Note: the PDK is modified. The flow below ran on ASAP7 with modified .lib files, in which the cells' delays, pin capacitances and power were randomly rescaled. The results are therefore not those of the original ASAP7. The other PDK files (.lef, .gds, wire RC) are unchanged.

### config.mk
export PLATFORM = asap7
export DESIGN_NAME = capture_ctrl
export DESIGN_NICKNAME = d
export VERILOG_FILES = /design/src/rtl/capture_ctrl_pkg.sv /design/src/rtl/capture_ctrl_trigger.sv /design/src/rtl/capture_ctrl.sv
export SDC_FILE = /design/constraint.sdc
export NUM_CORES = 1
export LEC_CHECK = 0
export BUFFER_PORTS_ARGS = -buffer_cell BUFx2_ASAP7_75t_R
export CAP_MARGIN = 5
export CORE_MARGIN = 2.5
export CORE_UTILIZATION = 53
export CORNER = TC
export DETAILED_ROUTE_END_ITERATION = 10
export HOLD_SLACK_MARGIN = 15.0
export PLACE_DENSITY = 0.78
export RECOVER_POWER = 50
export SYNTH_ARGS = -nofsm -noshare
export SYNTH_HDL_FRONTEND = slang
export SYNTH_HIERARCHICAL = 1
export SYNTH_MINIMUM_KEEP_SIZE = 0
export SYNTH_SLANG_ARGS = --single-unit
export TC_NLDM_LIB_FILES = /design/modified/asap7sc7p5t_AO_RVT_TT_nldm_211120.lib /design/modified/asap7sc7p5t_INVBUF_RVT_TT_nldm_220122.lib /design/modified/asap7sc7p5t_OA_RVT_TT_nldm_211120.lib /design/modified/asap7sc7p5t_SIMPLE_RVT_TT_nldm_211120.lib /design/modified/asap7sc7p5t_SEQ_RVT_TT_nldm_220123.lib
### constraint.sdc
# times in ps, capacitances in fF
create_clock -name clk -period 520 [get_ports clk]
set_input_delay 26 -clock clk [delete_from_list [all_inputs] [get_ports clk]]
set_output_delay 26 -clock clk [all_outputs]
set_load 2 [all_outputs]
### src/rtl/capture_ctrl_pkg.sv
// Shared constants and state encoding for the logic-analyzer capture sequencer.
package capture_ctrl_pkg;

    localparam int unsigned LVDS_LEN_DEF   = 8;
    localparam int unsigned DATA_LEN       = 32;
    localparam int unsigned BYTES_PER_WORD = DATA_LEN / LVDS_LEN_DEF;
    localparam int unsigned BW_LSB         = $clog2(BYTES_PER_WORD);
    localparam int unsigned CNT_W_DEF      = 24;

    typedef enum logic [2:0] {
        ST_IDLE    = 3'd0,
        ST_ARMED   = 3'd1,
        ST_CAPTURE = 3'd2,
        ST_PAD     = 3'd3,
        ST_DRAIN   = 3'd4,
        ST_DONE    = 3'd5
    } state_e;

endpackage

### src/rtl/capture_ctrl_trigger.sv
// Holds the trigger mask/value for one capture and flags the first matching sample.
module capture_trigger
    import capture_ctrl_pkg::*;
#(
    parameter int unsigned LVDS_LEN = LVDS_LEN_DEF
) (
    input  logic                clk,
    input  logic                rst,
    input  logic                load_i,
    input  logic [LVDS_LEN-1:0] trig_mask_i,
    input  logic [LVDS_LEN-1:0] trig_val_i,
    input  logic                armed_i,
    input  logic                sample_valid_i,
    input  logic [LVDS_LEN-1:0] sample_i,
    output logic                match_o
);

    logic [LVDS_LEN-1:0] mask_q;
    logic [LVDS_LEN-1:0] val_q;

    always_ff @(posedge clk) begin
        if (rst) begin
            mask_q <= '0;
            val_q  <= '0;
        end else if (load_i) begin
            mask_q <= trig_mask_i;
            val_q  <= trig_val_i;
        end
    end

    // Only asserted while armed; the FSM leaves ARMED on the hit, so it is a single pulse.
    assign match_o = armed_i && sample_valid_i && (((sample_i ^ val_q) & mask_q) == '0);

endmodule

### src/rtl/capture_ctrl.sv
// Capture sequencer: arm, trigger, forward bytes to the 8-to-32 packer, pad on abort, drain.
module capture_ctrl
    import capture_ctrl_pkg::*;
#(
    parameter int unsigned LVDS_LEN = LVDS_LEN_DEF,
    parameter int unsigned CNT_W    = CNT_W_DEF
) (
    input  logic                clk,
    input  logic                rst,
    input  logic                start_i,
    input  logic                abort_i,
    input  logic [CNT_W-1:0]    num_words_i,
    input  logic [LVDS_LEN-1:0] trig_mask_i,
    input  logic [LVDS_LEN-1:0] trig_val_i,
    input  logic                sample_valid_i,
    input  logic [LVDS_LEN-1:0] sample_i,
    output logic                pack_valid_o,
    output logic [LVDS_LEN-1:0] pack_data_o,
    input  logic                pack_word_valid_i,
    input  logic                fifo_full_i,
    output logic                busy_o,
    output logic                done_o,
    output logic                overflow_o,
    output logic                aborted_o,
    output logic [2:0]          state_o,
    output logic [CNT_W-1:0]    words_cnt_o
);

    localparam int unsigned BC_W = CNT_W + BW_LSB;

    state_e              state_q;
    logic [CNT_W-1:0]    num_words_q;
    logic [CNT_W-1:0]    words_cnt_q, words_cnt_d;
    logic [BC_W-1:0]     byte_cnt_q, byte_cnt_inc, byte_target;
    logic                overflow_q, overflow_d;
    logic                aborted_q;
    logic                pack_valid_q;
    logic [LVDS_LEN-1:0] pack_data_q;
    logic                word_active, start_ok, trig_hit;

    assign start_ok = ((state_q == ST_IDLE) || (state_q == ST_DONE)) && start_i;

    capture_trigger #(.LVDS_LEN(LVDS_LEN)) u_trigger (
        .clk            (clk),
        .rst            (rst),
        .load_i         (start_ok),
        .trig_mask_i    (trig_mask_i),
        .trig_val_i     (trig_val_i),
        .armed_i        (state_q == ST_ARMED),
        .sample_valid_i (sample_valid_i),
        .sample_i       (sample_i),
        .match_o        (trig_hit)
    );

    always_comb begin
        word_active  = (state_q == ST_CAPTURE) || (state_q == ST_PAD) || (state_q == ST_DRAIN);
        byte_cnt_inc = byte_cnt_q + BC_W'(1);
        byte_target  = {num_words_q, {BW_LSB{1'b0}}};
        words_cnt_d  = words_cnt_q;
        if (word_active && pack_word_valid_i && (words_cnt_q != '1))
            words_cnt_d = words_cnt_q + CNT_W'(1);
        overflow_d   = overflow_q | (word_active & pack_word_valid_i & fifo_full_i);
    end

    always_ff @(posedge clk) begin
        if (rst) begin
            state_q      <= ST_IDLE;
            num_words_q  <= '0;
            words_cnt_q  <= '0;
            byte_cnt_q   <= '0;
            overflow_q   <= 1'b0;
            aborted_q    <= 1'b0;
            pack_valid_q <= 1'b0;
            pack_data_q  <= '0;
        end else begin
            pack_valid_q <= 1'b0;
            words_cnt_q  <= words_cnt_d;
            overflow_q   <= overflow_d;
            case (state_q)
                ST_IDLE, ST_DONE: begin
                    if (start_i) begin
                        num_words_q <= num_words_i;
                        words_cnt_q <= '0;
                        byte_cnt_q  <= '0;
                        overflow_q  <= 1'b0;
                        aborted_q   <= 1'b0;
                        state_q     <= (num_words_i == '0) ? ST_DONE : ST_ARMED;
                    end
                end
                ST_ARMED: begin
                    if (abort_i) begin
                        aborted_q <= 1'b1;
                        state_q   <= ST_DONE;
                    end else if (trig_hit) begin
                        pack_valid_q <= 1'b1;
                        pack_data_q  <= sample_i;
                        byte_cnt_q   <= byte_cnt_inc;
                        state_q      <= ST_CAPTURE;
                    end
                end
                ST_CAPTURE: begin
                    if (sample_valid_i) begin
                        pack_valid_q <= 1'b1;
                        pack_data_q  <= sample_i;
                        byte_cnt_q   <= byte_cnt_inc;
                    end
                    // The final byte takes priority over a coincident abort.
                    if (sample_valid_i && (byte_cnt_inc == byte_target)) begin
                        state_q <= ST_DRAIN;
                    end else if (abort_i) begin
                        aborted_q <= 1'b1;
                        state_q   <= ST_PAD;
                    end
                end
                ST_PAD: begin
                    if (byte_cnt_q[BW_LSB-1:0] != '0) begin
                        pack_valid_q <= 1'b1;
                        pack_data_q  <= '0;
                        byte_cnt_q   <= byte_cnt_inc;
                        if (byte_cnt_inc[BW_LSB-1:0] == '0)
                            state_q <= ST_DRAIN;
                    end else begin
                        state_q <= ST_DRAIN;
                    end
                end
                ST_DRAIN: begin
                    // Byte count is word-aligned here, so it gives the expected word count in both exits.
                    if (words_cnt_q == byte_cnt_q[BC_W-1:BW_LSB])
                        state_q <= ST_DONE;
                end
                default: state_q <= ST_IDLE;
            endcase
        end
    end

    assign pack_valid_o = pack_valid_q;
    assign pack_data_o  = pack_data_q;
    assign busy_o       = (state_q == ST_ARMED) || word_active;
    assign done_o       = (state_q == ST_DONE);
    assign overflow_o   = overflow_q;
    assign aborted_o    = aborted_q;
    assign state_o      = state_q;
    assign words_cnt_o  = words_cnt_q;

endmodule

### asap7_excerpts/config.mk
# Excerpt of asap7/config.mk
# A value set with ?= is a default, which the design's own settings replace.
export DONT_USE_CELLS          = *x1p*_ASAP7* *xp*_ASAP7*
export DONT_USE_CELLS          += SDF* ICG*
export MIN_ROUTING_LAYER       ?= M2
export MIN_CLK_ROUTING_LAYER   ?= M4
export MAX_ROUTING_LAYER       ?= M7
### asap7_excerpts/tech.lef
# Excerpt of asap7/lef/asap7_tech_1x_201209.lef
LAYER M2
  TYPE ROUTING ;
  DIRECTION HORIZONTAL ;
  WIDTH 0.018 ;
  PITCH 0.045 0.036 ;
END M2
LAYER M3
  TYPE ROUTING ;
  DIRECTION VERTICAL ;
  PITCH 0.036 ;
  WIDTH 0.018 ;
END M3
LAYER M4
  TYPE ROUTING ;
  DIRECTION HORIZONTAL ;
  PITCH 0.048 ;
  WIDTH 0.024 ;
END M4
LAYER M5
  TYPE ROUTING ;
  DIRECTION VERTICAL ;
  PITCH 0.048 ;
  WIDTH 0.024 ;
END M5
LAYER M6
  TYPE ROUTING ;
  DIRECTION HORIZONTAL ;
  PITCH 0.064 ;
  WIDTH 0.032 ;
END M6
LAYER M7
  TYPE ROUTING ;
  DIRECTION VERTICAL ;
  PITCH 0.064 ;
  WIDTH 0.032 ;
  TYPE ROUTING ;
  DIRECTION VERTICAL ;
END M7
# Excerpt of asap7/lef/asap7sc7p5t_28_R_1x_220121a.lef
SITE asap7sc7p5t
  CLASS CORE ;
  SIZE 0.054 BY 0.270 ;
END asap7sc7p5t
### asap7_excerpts/setRC.tcl
# Excerpt of asap7/setRC.tcl
# kohm/um and fF/um, for estimates until the routed wires are extracted.
set_layer_rc -layer M2 -resistance 4.62311E-02 -capacitance 1.84542E-01
set_layer_rc -layer M3 -resistance 3.63251E-02 -capacitance 1.53955E-01
set_layer_rc -layer M4 -resistance 2.03083E-02 -capacitance 1.89434E-01
set_layer_rc -layer M5 -resistance 1.93005E-02 -capacitance 1.71593E-01
set_layer_rc -layer M6 -resistance 1.18619E-02 -capacitance 1.76146E-01
set_layer_rc -layer M7 -resistance 1.25311E-02 -capacitance 1.47030E-01
set_wire_rc -signal -resistance 3.23151E-02 -capacitance 1.73323E-01
set_wire_rc -clock -resistance 5.13971E-02 -capacitance 1.44549E-01
### asap7_excerpts/modified/cells.lib
/* modified .lib: these are not the original PDK's values */
/* An excerpt, not the whole library; the values are the modified ones that the flow read. It holds,
   for a selection of cell families, the type with the most total area after synthesis. Some cells
   of the worst setup path after synthesis are included. Some of that path's arcs have their delay
   table, with only the index points near the path's slews and loads. Of an arc's conditions, only
   those that set its delay on the path are kept. Further tables are examples, with their first few
   index points only. All files have the units and conditions of the first. Other cells, attributes
   and tables are omitted. */
/* /design/modified/asap7sc7p5t_AO_RVT_TT_nldm_211120.lib (modified) */
library (asap7sc7p5t_AO_RVT_TT_nldm_211120) {
  delay_model : table_lookup;
  capacitive_load_unit (1,ff);
  leakage_power_unit : "1pW";
  time_unit : "1ps";
  voltage_unit : "1V";
  nom_voltage : 0.7;
  lu_table_template (delay_template_7x7_x1) {
    variable_1 : input_net_transition;
    variable_2 : total_output_net_capacitance;
  }
  cell (AO21x1_ASAP7_75t_R) {
    area : 0.08748;
    leakage_power () {
      value : 49.7465;
    }
    pin (Y) {
      direction : output;
      function : "(A1 * A2) + (B)";
      max_capacitance : 46.08;
      timing () {
        related_pin : "B";
        timing_sense : positive_unate;
        timing_type : combinational;
        when : "(!A1 * A2)";
        cell_rise (delay_template_7x7_x1) {
          index_1 ("10, 20");
          index_2 ("0.72, 1.44, 2.88");
          values ( \
            "16.9109, 20.2798, 26.6588", \
            "20.1465, 23.5256, 29.9176" \
          );
        }
      }
    }
    pin (A1) {
      direction : input;
      capacitance : 0.517103;
    }
    pin (A2) {
      direction : input;
      capacitance : 0.530119;
    }
    pin (B) {
      direction : input;
      capacitance : 0.530785;
    }
  }
}
/* /design/modified/asap7sc7p5t_INVBUF_RVT_TT_nldm_220122.lib (modified) */
library (asap7sc7p5t_INVBUF_RVT_TT_nldm_211120) {
  lu_table_template (delay_template_7x7_x1) {
    variable_1 : input_net_transition;
    variable_2 : total_output_net_capacitance;
  }
  cell (BUFx2_ASAP7_75t_R) {
    area : 0.0729;
    leakage_power () {
      value : 94.1339;
    }
    pin (Y) {
      direction : output;
      function : "A";
      max_capacitance : 92.16;
      timing () {
        related_pin : "A";
        timing_sense : positive_unate;
        timing_type : combinational;
        cell_fall (delay_template_7x7_x1) {
          index_1 ("5, 10");
          index_2 ("5.76, 11.52");
          values ( \
            "26.7805, 36.4587", \
            "28.4881, 38.1668" \
          );
        }
      }
    }
    pin (A) {
      direction : input;
      capacitance : 0.486194;
    }
  }
  cell (INVx1_ASAP7_75t_R) {
    area : 0.04374;
    leakage_power () {
      value : 24.0446;
    }
    pin (Y) {
      direction : output;
      function : "!A";
      max_capacitance : 46.08;
      timing () {
        related_pin : "A";
        timing_sense : negative_unate;
        timing_type : combinational;
        cell_fall (delay_template_7x7_x1) {
          index_1 ("20, 40");
          index_2 ("5.76, 11.52");
          values ( \
            "27.697, 46.399", \
            "35.049, 53.655" \
          );
        }
      }
    }
    pin (A) {
      direction : input;
      capacitance : 0.446348;
    }
  }
}
/* /design/modified/asap7sc7p5t_OA_RVT_TT_nldm_211120.lib (modified) */
library (asap7sc7p5t_OA_RVT_TT_nldm_211120) {
  lu_table_template (delay_template_7x7_x1) {
    variable_1 : input_net_transition;
    variable_2 : total_output_net_capacitance;
  }
  cell (OA211x2_ASAP7_75t_R) {
    area : 0.11664;
    pin (Y) {
      direction : output;
      function : "(A1 * B * C) + (A2 * B * C)";
      max_capacitance : 92.16;
      timing () {
        related_pin : "C";
        timing_sense : positive_unate;
        timing_type : combinational;
        when : "(A1 * !A2 * B)";
        cell_rise (delay_template_7x7_x1) {
          index_1 ("10, 20");
          index_2 ("1.44, 2.88");
          values ( \
            "29.1472, 33.4254", \
            "31.0632, 35.332" \
          );
        }
      }
    }
    pin (A1) {
      direction : input;
      capacitance : 0.444164;
    }
    pin (A2) {
      direction : input;
      capacitance : 0.470386;
    }
    pin (B) {
      direction : input;
      capacitance : 0.358369;
    }
    pin (C) {
      direction : input;
      capacitance : 0.368053;
    }
  }
  cell (OA21x2_ASAP7_75t_R) {
    area : 0.10206;
    leakage_power () {
      value : 119.141;
    }
    pin (Y) {
      direction : output;
      function : "(A1 * B) + (A2 * B)";
      max_capacitance : 92.16;
    }
    pin (A1) {
      direction : input;
      capacitance : 0.504762;
    }
    pin (A2) {
      direction : input;
      capacitance : 0.532251;
    }
    pin (B) {
      direction : input;
      capacitance : 0.521115;
    }
  }
}
/* /design/modified/asap7sc7p5t_SIMPLE_RVT_TT_nldm_211120.lib (modified) */
library (asap7sc7p5t_SIMPLE_RVT_TT_nldm_211120) {
  lu_table_template (delay_template_7x7_x1) {
    variable_1 : input_net_transition;
    variable_2 : total_output_net_capacitance;
  }
  power_lut_template (power_template_7x7_x1) {
    variable_1 : input_transition_time;
    variable_2 : total_output_net_capacitance;
  }
  cell (AND3x1_ASAP7_75t_R) {
    area : 0.08748;
    leakage_power () {
      value : 48.3648;
    }
    pin (Y) {
      direction : output;
      function : "(A * B * C)";
      max_capacitance : 46.08;
    }
    pin (A) {
      direction : input;
      capacitance : 0.566165;
    }
    pin (B) {
      direction : input;
      capacitance : 0.530894;
    }
    pin (C) {
      direction : input;
      capacitance : 0.530198;
    }
  }
  cell (AND3x2_ASAP7_75t_R) {
    area : 0.10206;
    pin (Y) {
      direction : output;
      function : "(A * B * C)";
      max_capacitance : 92.16;
      timing () {
        related_pin : "A";
        timing_sense : positive_unate;
        timing_type : combinational;
        cell_rise (delay_template_7x7_x1) {
          index_1 ("5, 10, 20, 40");
          index_2 ("1.44, 2.88, 5.76");
          values ( \
            "42.765, 49.5008, 60.6606", \
            "44.8739, 51.7745, 62.9815", \
            "49.4027, 56.0963, 67.2465", \
            "58.4597, 65.165, 76.3342" \
          );
        }
      }
    }
    pin (A) {
      direction : input;
      capacitance : 0.56684;
    }
    pin (B) {
      direction : input;
      capacitance : 0.528773;
    }
    pin (C) {
      direction : input;
      capacitance : 0.560749;
    }
  }
  cell (NAND2x1_ASAP7_75t_R) {
    area : 0.08748;
    leakage_power () {
      value : 46.5301;
    }
    pin (Y) {
      direction : output;
      function : "(!A) + (!B)";
      max_capacitance : 46.08;
      timing () {
        related_pin : "B";
        timing_sense : negative_unate;
        timing_type : combinational;
        cell_fall (delay_template_7x7_x1) {
          index_1 ("10, 20, 40");
          index_2 ("2.88, 5.76");
          values ( \
            "21.91, 34.5031", \
            "26.9735, 39.4981", \
            "35.214, 49.7871" \
          );
        }
      }
      internal_power () {
        related_pin : "B";
        rise_power (power_template_7x7_x1) {
          index_1 ("5, 10, 20");
          index_2 ("0.72, 1.44, 2.88");
          values ( \
            "0.120215, 0.124997, 0.12887", \
            "0.115486, 0.119232, 0.123566", \
            "0.110807, 0.113658, 0.117976" \
          );
        }
      }
    }
    pin (A) {
      direction : input;
      capacitance : 0.861459;
    }
    pin (B) {
      direction : input;
      capacitance : 0.861588;
    }
  }
  cell (NOR2x1_ASAP7_75t_R) {
    area : 0.08748;
    leakage_power () {
      value : 66.4709;
    }
    pin (Y) {
      direction : output;
      function : "(!A * !B)";
      max_capacitance : 46.08;
      timing () {
        related_pin : "A";
        timing_sense : negative_unate;
        timing_type : combinational;
        cell_rise (delay_template_7x7_x1) {
          index_1 ("5, 10");
          index_2 ("0.72, 1.44, 2.88");
          values ( \
            "14.434, 18.7974, 27.3933", \
            "16.7724, 21.1703, 29.8108" \
          );
        }
      }
    }
    pin (A) {
      direction : input;
      capacitance : 0.991346;
    }
    pin (B) {
      direction : input;
      capacitance : 1.00701;
    }
  }
  cell (OR2x2_ASAP7_75t_R) {
    area : 0.08748;
    pin (Y) {
      direction : output;
      function : "(A) + (B)";
      max_capacitance : 92.16;
      timing () {
        related_pin : "B";
        timing_sense : positive_unate;
        timing_type : combinational;
        cell_fall (delay_template_7x7_x1) {
          index_1 ("40, 80");
          index_2 ("1.44, 2.88");
          values ( \
            "30.6048, 33.8025", \
            "38.3226, 41.6631" \
          );
        }
      }
    }
    pin (A) {
      direction : input;
      capacitance : 0.461112;
    }
    pin (B) {
      direction : input;
      capacitance : 0.473895;
    }
  }
  cell (OR3x1_ASAP7_75t_R) {
    area : 0.08748;
    leakage_power () {
      value : 38.5267;
    }
    pin (Y) {
      direction : output;
      function : "(A) + (B) + (C)";
      max_capacitance : 46.08;
    }
    pin (A) {
      direction : input;
      capacitance : 0.538273;
    }
    pin (B) {
      direction : input;
      capacitance : 0.503286;
    }
    pin (C) {
      direction : input;
      capacitance : 0.503547;
    }
  }
  cell (XOR2x2_ASAP7_75t_R) {
    area : 0.16038;
    leakage_power () {
      value : 90.9321;
    }
    pin (Y) {
      direction : output;
      function : "(A * !B) + (!A * B)";
      max_capacitance : 92.16;
      timing () {
        related_pin : "A";
        timing_sense : positive_unate;
        timing_type : combinational;
        when : "!B";
        cell_rise (delay_template_7x7_x1) {
          index_1 ("5, 10, 20");
          index_2 ("1.44, 2.88, 5.76");
          values ( \
            "24.1892, 28.2916, 35.3224", \
            "25.4559, 29.5555, 36.5862", \
            "27.8047, 31.8852, 38.8913" \
          );
        }
      }
      internal_power () {
        related_pin : "B";
        when : "!A";
        rise_power (power_template_7x7_x1) {
          index_1 ("5, 10");
          index_2 ("1.44, 2.88");
          values ( \
            "0.180234, 0.18587", \
            "0.177683, 0.183631" \
          );
        }
      }
    }
    pin (A) {
      direction : input;
      capacitance : 0.884004;
    }
    pin (B) {
      direction : input;
      capacitance : 0.93315;
    }
  }
}
/* /design/modified/asap7sc7p5t_SEQ_RVT_TT_nldm_220123.lib (modified) */
library (asap7sc7p5t_SEQ_RVT_TT_nldm_220123) {
  lu_table_template (delay_template_7x7) {
    variable_1 : input_net_transition;
    variable_2 : total_output_net_capacitance;
  }
  power_lut_template (passive_power_template_7x1) {
    variable_1 : input_transition_time;
  }
  cell (DFFHQNx1_ASAP7_75t_R) {
    area : 0.2916;
    leakage_power () {
      value : 130.95;
    }
    pin (QN) {
      direction : output;
      function : "IQN";
      max_capacitance : 46.08;
      timing () {
        related_pin : "CLK";
        timing_sense : non_unate;
        timing_type : rising_edge;
        cell_rise (delay_template_7x7) {
          index_1 ("5, 10, 20");
          index_2 ("0.72, 1.44");
          values ( \
            "63.7644, 70.3916", \
            "66.1114, 72.746", \
            "70.5427, 77.1792" \
          );
        }
      }
    }
    pin (CLK) {
      direction : input;
      capacitance : 0.379789;
      internal_power () {
        when : "(!D * !QN)";
        fall_power (passive_power_template_7x1) {
          index_1 ("5, 10");
          values ( \
            "0.309872, 0.308019" \
          );
        }
      }
    }
    pin (D) {
      direction : input;
      capacitance : 0.447058;
    }
    ff (IQN,IQNN) {
      clocked_on : "CLK";
      next_state : "!D";
    }
  }
}
The following results are with the modified .lib, not the original.
# Word-level counts from Yosys, hierarchy flattened
# Cells that the tools add are included.
[op_classes]
bitwise_logic = 5
addsub = 2
n_mux = 35
n_eq_ne = 18
n_reduce_logical = 24
[op_table]
columns = ["operator", "n"]
rows = [
  ["26-bit two-way mux", 5],
  ["26-bit one-hot mux with 4 select lines", 1],
  ["24-bit two-way mux", 3],
  ["8-bit two-way mux", 4],
  ["3-bit two-way mux", 9],
  ["26-bit by 1-bit adder with 26-bit output (second input constant)", 1],
  ["26-bit == test", 1],
  ["24-bit by 1-bit adder with 24-bit output (second input constant)", 1],
  ["24-bit == test", 1],
  ["24-bit zero test", 1],
  ["24-bit inequality test (second input constant)", 1],
  ["8-bit one-hot mux with 3 select lines", 1],
  ["3-bit one-hot mux with 5 select lines", 1],
  ["2-bit inequality test (second input constant)", 5],
  ["5-bit AND reduction", 2],
  ["1-bit two-way mux", 9],
  ["8-bit bitwise AND", 1],
  ["8-bit zero test", 1],
  ["8-bit XOR", 1],
  ["3-bit by 2-bit == test with 1-bit output (second input constant)", 2],
  ["3-bit == test (second input constant)", 2],
  ["1-bit logical AND", 6],
  ["3-bit by 2-bit inequality test with 1-bit output (second input constant)", 2],
  ["1-bit one-hot mux with 3 select lines", 2],
  ["other kinds (15)", 21],
]
[word_totals]
regBits = 104
elab_cells = 94
out_inout_bits = 40
in_bits = 55

# Depth between registers and ports, before layout
[logic_depth]
ltp_word = 8
ltp_mapped = 14
mapped_depth_nobuf = 11

# Cells and area by module
# The synthesis kept the hierarchy.
[by_module_without_submodules]
columns = ["mod", "seq_area_each_um2", "n_inst", "cells_each", "area_each_um2"]
rows = [
  ["capture_ctrl", 25.661, 1, 675, 84.739],
  ["capture_trigger", 4.666, 1, 83, 11.547],
]

# Least setup slack after synthesis
# OpenSTA, ideal clock, no wires.
[synth_path]
path_type = "reg-to-reg"
startpoint = "reg state_q[1] (netlist: state_o[1])"
endpoint = "reg byte_cnt_q[14]"
synth_period_minus_slack_ps = 518.4
setup_ps = 26.5
n_path_buf = 3
stages_incl_launch_ff = 15
arrival_time_ps = 491.9
path_slack_ps = 1.6
path_cell_list = "DFFHQNx1 -> BUFx2 -> INVx1 -> OR3x1 -> INVx1 -> OA211x2 -> AND3x2 -> OA222x2 -> NAND2x1 -> OR2x2 -> BUFx2 -> INVx1 -> BUFx2 -> AND3x1 -> AO21x1"
[synth_between]
elab_chain_len = 5
[synth_lines]
columns = ["element", "line", "rtl"]
rows = [
  ["from (decl)", "capture_ctrl.sv:31", "state_e state_q;"],
  ["from (signal assigned)", "capture_ctrl.sv:87", "state_q <= (num_words_i == '0) ? ST_DONE : ST_ARMED;"],
  ["3-bit by 1-bit == test with 1-bit output", "capture_ctrl.sv:49", ".armed_i (state_q == ST_ARMED),"],
  ["1-bit logical AND (2 in a row)", "capture_ctrl_trigger.sv:32", "assign match_o = armed_i && sample_valid_i && (((sample_i ^ val_q) & mask_q) == '0);"],
  ["via trig_hit", "capture_ctrl.sv:39", "logic word_active, start_ok, trig_hit;"],
  ["2-bit inequality test (no source line)", "-", ""],
  ["6-bit AND reduction (no source line)", "-", ""],
  ["to (signal assigned)", "capture_ctrl.sv:97", "byte_cnt_q <= byte_cnt_inc;"],
  ["to (signal assigned)", "capture_ctrl.sv:105", "byte_cnt_q <= byte_cnt_inc;"],
  ["to (signal assigned)", "capture_ctrl.sv:119", "byte_cnt_q <= byte_cnt_inc;"],
  ["to (decl)", "capture_ctrl.sv:34", "logic [BC_W-1:0] byte_cnt_q, byte_cnt_inc, byte_target;"],
]
# The timed path passes the listed nets, and every way through them passes these cells.
# A chain may end at the register's enable or synchronous reset.

# Worst setup path after layout
[layout_path]
startpoint = "reg byte_cnt_q[4]"
endpoint = "reg state_q[0] (netlist: state_o[0])"
[layout_between]
elab_chain_len = 5
[layout_lines]
columns = ["element", "line", "rtl"]
rows = [
  ["26-bit by 1-bit adder with 26-bit output", "capture_ctrl.sv:57", "byte_cnt_inc = byte_cnt_q + BC_W'(1);"],
  ["26-bit == test", "capture_ctrl.sv:108", "if (sample_valid_i && (byte_cnt_inc == byte_target)) begin"],
  ["1-bit logical AND", "capture_ctrl.sv:108", ""],
  ["3-bit by 2-bit inequality test with 1-bit output (no source line) or 3-bit two-way mux (tied branches)", "-", ""],
  ["5-bit AND reduction (no source line) or 3-bit one-hot mux with 5 select lines (tied branches)", "-", ""],
]
# Parallel ways exist; a longest one is shown, timed or not.

# Use of the excerpt's cells after synthesis
[synth_cell_usage]
columns = ["lib_cell", "n", "total_area_um2"]
rows = [
  ["DFFHQNx1", 104, 30.326],
  ["XOR2x2", 38, 6.094],
  ["NAND2x1", 65, 5.686],
  ["BUFx2", 71, 5.176],
  ["OA21x2", 38, 3.878],
  ["OA211x2", 33, 3.849],
  ["INVx1", 69, 3.018],
  ["OR3x1", 33, 2.887],
  ["NOR2x1", 31, 2.712],
  ["AO21x1", 29, 2.537],
  ["AND3x1", 26, 2.274],
  ["OR2x2", 22, 1.925],
  ["AND3x2", 1, 0.102],
  ["other types (31)", 198, 25.821],
  ["all cells", 758, 96.286],
]

# Slew, load and delay along the worst setup path after synthesis
# OpenSTA, ideal clock, no wires.
[synth_launch]
path_type = "reg-to-reg"
launch_clk_at_ps = 0.0
[synth_path_arcs]
columns = ["lib_cell", "pins", "edges", "in_slew_ps", "fanout", "output_load_fF", "arc_delay_ps", "t_out_ps"]
rows = [
  ["DFFHQNx1", "CLK -> QN", "rise -> rise", 0.0, 1, 0.49, 59.3, 59.3],
  ["BUFx2", "A -> Y", "rise -> rise", 21.3, 9, 5.13, 30.6, 89.9],
  ["INVx1", "A -> Y", "rise -> fall", 26.4, 10, 6.88, 33.7, 123.5],
  ["OR3x1", "A -> Y", "fall -> fall", 49.3, 5, 2.37, 41.0, 164.6],
  ["INVx1", "A -> Y", "fall -> rise", 21.7, 2, 0.90, 12.9, 177.4],
  ["OA211x2", "C -> Y", "rise -> rise", 14.3, 1, 0.57, 27.4, 204.8],
  ["AND3x2", "A -> Y", "rise -> rise", 11.1, 3, 1.48, 45.6, 250.4],
  ["OA222x2", "A1 -> Y", "rise -> rise", 23.4, 2, 1.32, 38.1, 288.5],
  ["NAND2x1", "B -> Y", "rise -> fall", 15.8, 10, 4.76, 33.1, 321.6],
  ["OR2x2", "B -> Y", "fall -> fall", 50.3, 1, 0.49, 30.4, 352.0],
  ["BUFx2", "A -> Y", "fall -> fall", 8.6, 9, 6.47, 29.2, 381.3],
  ["INVx1", "A -> Y", "fall -> rise", 25.9, 4, 2.02, 19.5, 400.7],
  ["BUFx2", "A -> Y", "rise -> rise", 23.9, 10, 4.89, 30.8, 431.5],
  ["AND3x1", "B -> Y", "rise -> rise", 25.4, 1, 0.52, 42.0, 473.5],
  ["AO21x1", "B -> Y", "rise -> rise", 18.6, 1, 0.45, 18.4, 491.9],
]
[synth_path_end]
arrival_time_ps = 491.9
t_required_ps = 493.5
path_slack_ps = 1.6

The following results are with the modified .lib, not the original.
==> impl_metrics.json <==
{
  "synthesis.area_um2": 96.3,
  "timing.final.crit_share_pct": 97.3,
  "placement.cell_area_um2": 103,
  "number_of_max_slew_violations_in_the_final_report": 0,
  "min_path_type": "input port to flop",
  "maxCapViolations": 0,
  "cp_data_required_time_ps": 586,
  "cts.clk_slew.worst_paths_ps": 31,
  "final-hold-violation-count": 0,
  "cp.arrival_ps": 572,
  "outcome": "completed",
  "post_drt_via_cell_ratio": 7.37,
  "finalCriticalPeriod_ps": 506,
  "io_buffer_count": 94,
  "clock-sinks": 104,
  "avgSynthCellArea_um2": 0.127,
  "layout_setup_ws_ps": 14.3,
  "leakagePower_uw": 0.0594,
  "wl_m4_um": 261,
  "synth-warning-count": 33,
  "clock-skew-final_ps": 6.25,
  "clock_buffer_depth": 2,
  "slowest_stage": "DFFHQNx1",
  "finalNonFillerCells": 1041,
  "design.final.nets": 993,
  "antennaDiodeCount": 0,
  "area.sequential_um2": 30.3,
  "synth.net_count": 813,
  "worst-path-buf-inv": 1,
  "floorplan.initialDensity_pct": 54.3,
  "pwr_density_cell_mw_per_mm2": 7000,
  "grt.total_usage_pct": 8.23,
  "fin_area_um2": 114,
  "grt_first_pass_wirelength_um": 3680,
  "worstRegToRegCells": 9,
  "cpPeakStageDelay_ps": 78,
  "io_pins": 95,
  "core_region_area_um2": 177,
  "grt_max_degree": 45,
  "setup_repair_after_global_routing_missed_its_margin": "no",
  "synthCells": 758,
  "final_setup_violation_count": 0,
  "grt_pass1_vias": 7347,
  "horizontal_die_dimension_um": 18.5,
  "clk_root_buffer_cell": "BUFx4",
  "crit_top_cell": "AND4x1",
  "synth_sequential_area_ratio_pct": 31.5,
  "die_area_um2": 341,
  "timing.critical_path.from_type": "flop",
  "fraction_of_final_layout_cells_sized_beyond_drive_strength_1_pct": 49.3,
  "yosys_register_bits": 104,
  "totalWireLength_um": 2420,
  "worst_slew_margin_rel_pct": 24.6,
  "area_growth_pct": 18.6,
  "drt_pass1_iterations": 4,
  "worstHoldPathCells": 4,
  "fillers": 839,
  "worst_path_dominant_cell_family": "simple AND/OR/NAND/NOR gates",
  "fp-row-count": 49,
  "h_tree_lvl_count": 3,
  "multiInputGateArea_um2": 56.2,
  "route.vias.total": 7667,
  "crit_cells": 9,
  "yosysUniqueCellTypes": 44,
  "finalWeightedCongestion": 0.597,
  "synth-main-ff-cell": "DFFHQNx1",
  "drt_drc_violations_left": 0,
  "place.detailed.instances": 907,
  "cts-buffers-inserted": 9,
  "drt_iter0_drc": 173,
  "routedLengthm2_um": 729,
  "dp_hpwl_um": 1780,
  "routedWlPerCell_um": 2.32,
  "m3_length_um": 1330,
  "post-cts-setup-buffer-count": 0,
  "fmax_mhz": 1980,
  "setup-tns-final_ps": 0,
  "grt-ovfl-total": 0,
  "route.top_layer_used": "M5",
  "ir_worst_vdd_uv": 2360,
  "ant_nets": 0,
  "crit_path_cell_trace": "OR5x1, BUFx4f, XOR2x2, AND3x1, AND4x1, AND4x1, AND5x2, NOR2x1, OA221x2",
  "clk_latency_ps": 68,
  "cts_tree": "built",
  "dpl_worst_slack_ps": 15.7,
  "setup.worst_path.end_class": "flop",
  "worst_tran_pin_value_ps": 241,
  "path_max_fanout": 12,
  "synthArstFlopShare_pct": 0,
  "die_y_um": 18.5,
  "setup.worst_path.class": "flop to flop"
}
## cells by family after synthesis
| logic type | after synthesis | share of synthesized area, % |
|---|---|---|
| XOR/XNOR | 65 | 10.9 |
| AND/OR/NAND/NOR | 263 | 26.6 |
| AO/OA/AOI/OAI | 171 | 20.9 |
| flip-flops | 104 | 31.5 |
| buffers and inverters | 155 | 10.1 |
## layout make-up
cell class,instances,share of cell area (%)
Clock buffer,12,1.52
Clock inverter,4,0.817
Inverter,69,2.64
Multi-Input combinational cell,499,49.2
Sequential cell,104,26.5
Tap cell,98,2.50
Timing Repair Buffer,255,16.8
## repair_timing
item / in CTS / in global routing
resized for setup: 0 / 1
endpoints found under the setup margin: 0 / 2
hold buffers: 105 / 13
hold endpoints to repair: 50 / 13
## worst register-to-register path: stages (launching register included)
cell and delay, ps:
DFFHQNx1 78, OR5x1 66, BUFx4f 38, XOR2x2 40, AND3x1 38, AND4x1 50
AND4x1 53, AND5x2 72, NOR2x1 31, OA221x2 40
## layer usage
layer,up-vias,GRT usage (%)
M7,-,0
M6,0,0
M5,0,2.35
M4,104,3.00
M3,561,19.2
M2,4060,14.9
M1,2942,-
## cells in the final DEF, fill, tap and decap left out, types with 4 or more instances in the layout
cell | netlist | final
AND5x1 | 4 | 4
AND3x1 | 26 | 26
XNOR2x2 | 24 | 24
OAI21x1 | 21 | 21
AND4x1 | 11 | 11
AO32x1 | 17 | 17
OR5x1 | 9 | 9
OA211x2 | 33 | 33
BUFx2 | 71 | 217
BUFx4 | 0 | 9
OR4x1 | 25 | 25
NAND3x1 | 5 | 5
NOR3x1 | 6 | 6
OR3x1 | 33 | 33
INVx1 | 69 | 69
XOR2x2 | 38 | 38
OR2x2 | 22 | 22
BUFx3 | 10 | 37
AO21x1 | 29 | 29
OA21x2 | 38 | 38
AND2x2 | 20 | 20
AOI21x1 | 8 | 8
NAND2x1 | 65 | 65
NOR2x1 | 31 | 31
AO221x1 | 5 | 5
DFFHQNx1 | 104 | 104
## final timing paths
| kind | slack [ps] | to | startpoint |
|---|---|---|---|
| max | 14 | state_o[0] | byte_cnt_q[4] |
| min | 17 | num_words_q[22] | num_words_i[22] |
| max reg2reg | 14 | state_o[0] | byte_cnt_q[4] |
| min reg2reg | 83 | words_cnt_o[23] | words_cnt_o[23] |
## state kept, by name (all words and copies together), names as in the netlist, 3 cells and up
register / cells
byte_cnt_q: 26
num_words_q: 24
pack_data_o: 8
state_o: 3
u_trigger/mask_q: 8
u_trigger/val_q: 8
words_cnt_o: 24
## per-stage QoR
step           util (%)  total power [uW]  hold WS (ps)
4_1_cts            64.0               791          16.0
2_1_floorplan         -               589          39.4
3_3_place_gp       58.2               637          50.6
5_1_grt            64.5               828          15.1
3_5_place_dp       58.2               644          51.3
6_report           64.5               800          17.1
## cells in the mapped netlist, types with 2 or more instances
library cell / n / area share [%]
AND2x2: 20 / 1.8
AND3x1: 26 / 2.4
AND4x1: 11 / 1.2
AND5x1: 4 / 0.48
AND5x2: 2 / 0.61
AO21x1: 29 / 2.6
AO221x1: 5 / 0.76
AO31x2: 3 / 0.73
AO32x1: 17 / 2.1
AOI21x1: 8 / 0.97
BUFx2: 71 / 5.4
BUFx3: 10 / 0.91
BUFx6f: 4 / 0.61
DFFHQNx1: 104 / 31
INVx1: 69 / 3.1
NAND2x1: 65 / 5.9
NAND3x1: 5 / 0.83
NOR2x1: 31 / 2.8
NOR3x1: 6 / 1.0
OA211x2: 33 / 4.0
OA21x2: 38 / 4.0
OA221x2: 2 / 0.48
OA222x2: 2 / 0.36
OA22x2: 2 / 0.30
OA31x2: 3 / 0.68
OAI21x1: 21 / 2.5
OAI22x1: 3 / 0.45
OR2x2: 22 / 2.0
OR3x1: 33 / 3.0
OR4x1: 25 / 2.6
OR5x1: 9 / 1.1
XNOR2x2: 24 / 4.0
XOR2x1: 3 / 0.55
XOR2x2: 38 / 6.3
## power by group
group / internal, uW / switching (uW)
Sequential: 175 / 42.6
Combinational: 212 / 235
Clock: 58.9 / 76.3
Power figures use the tool's default switching activity.
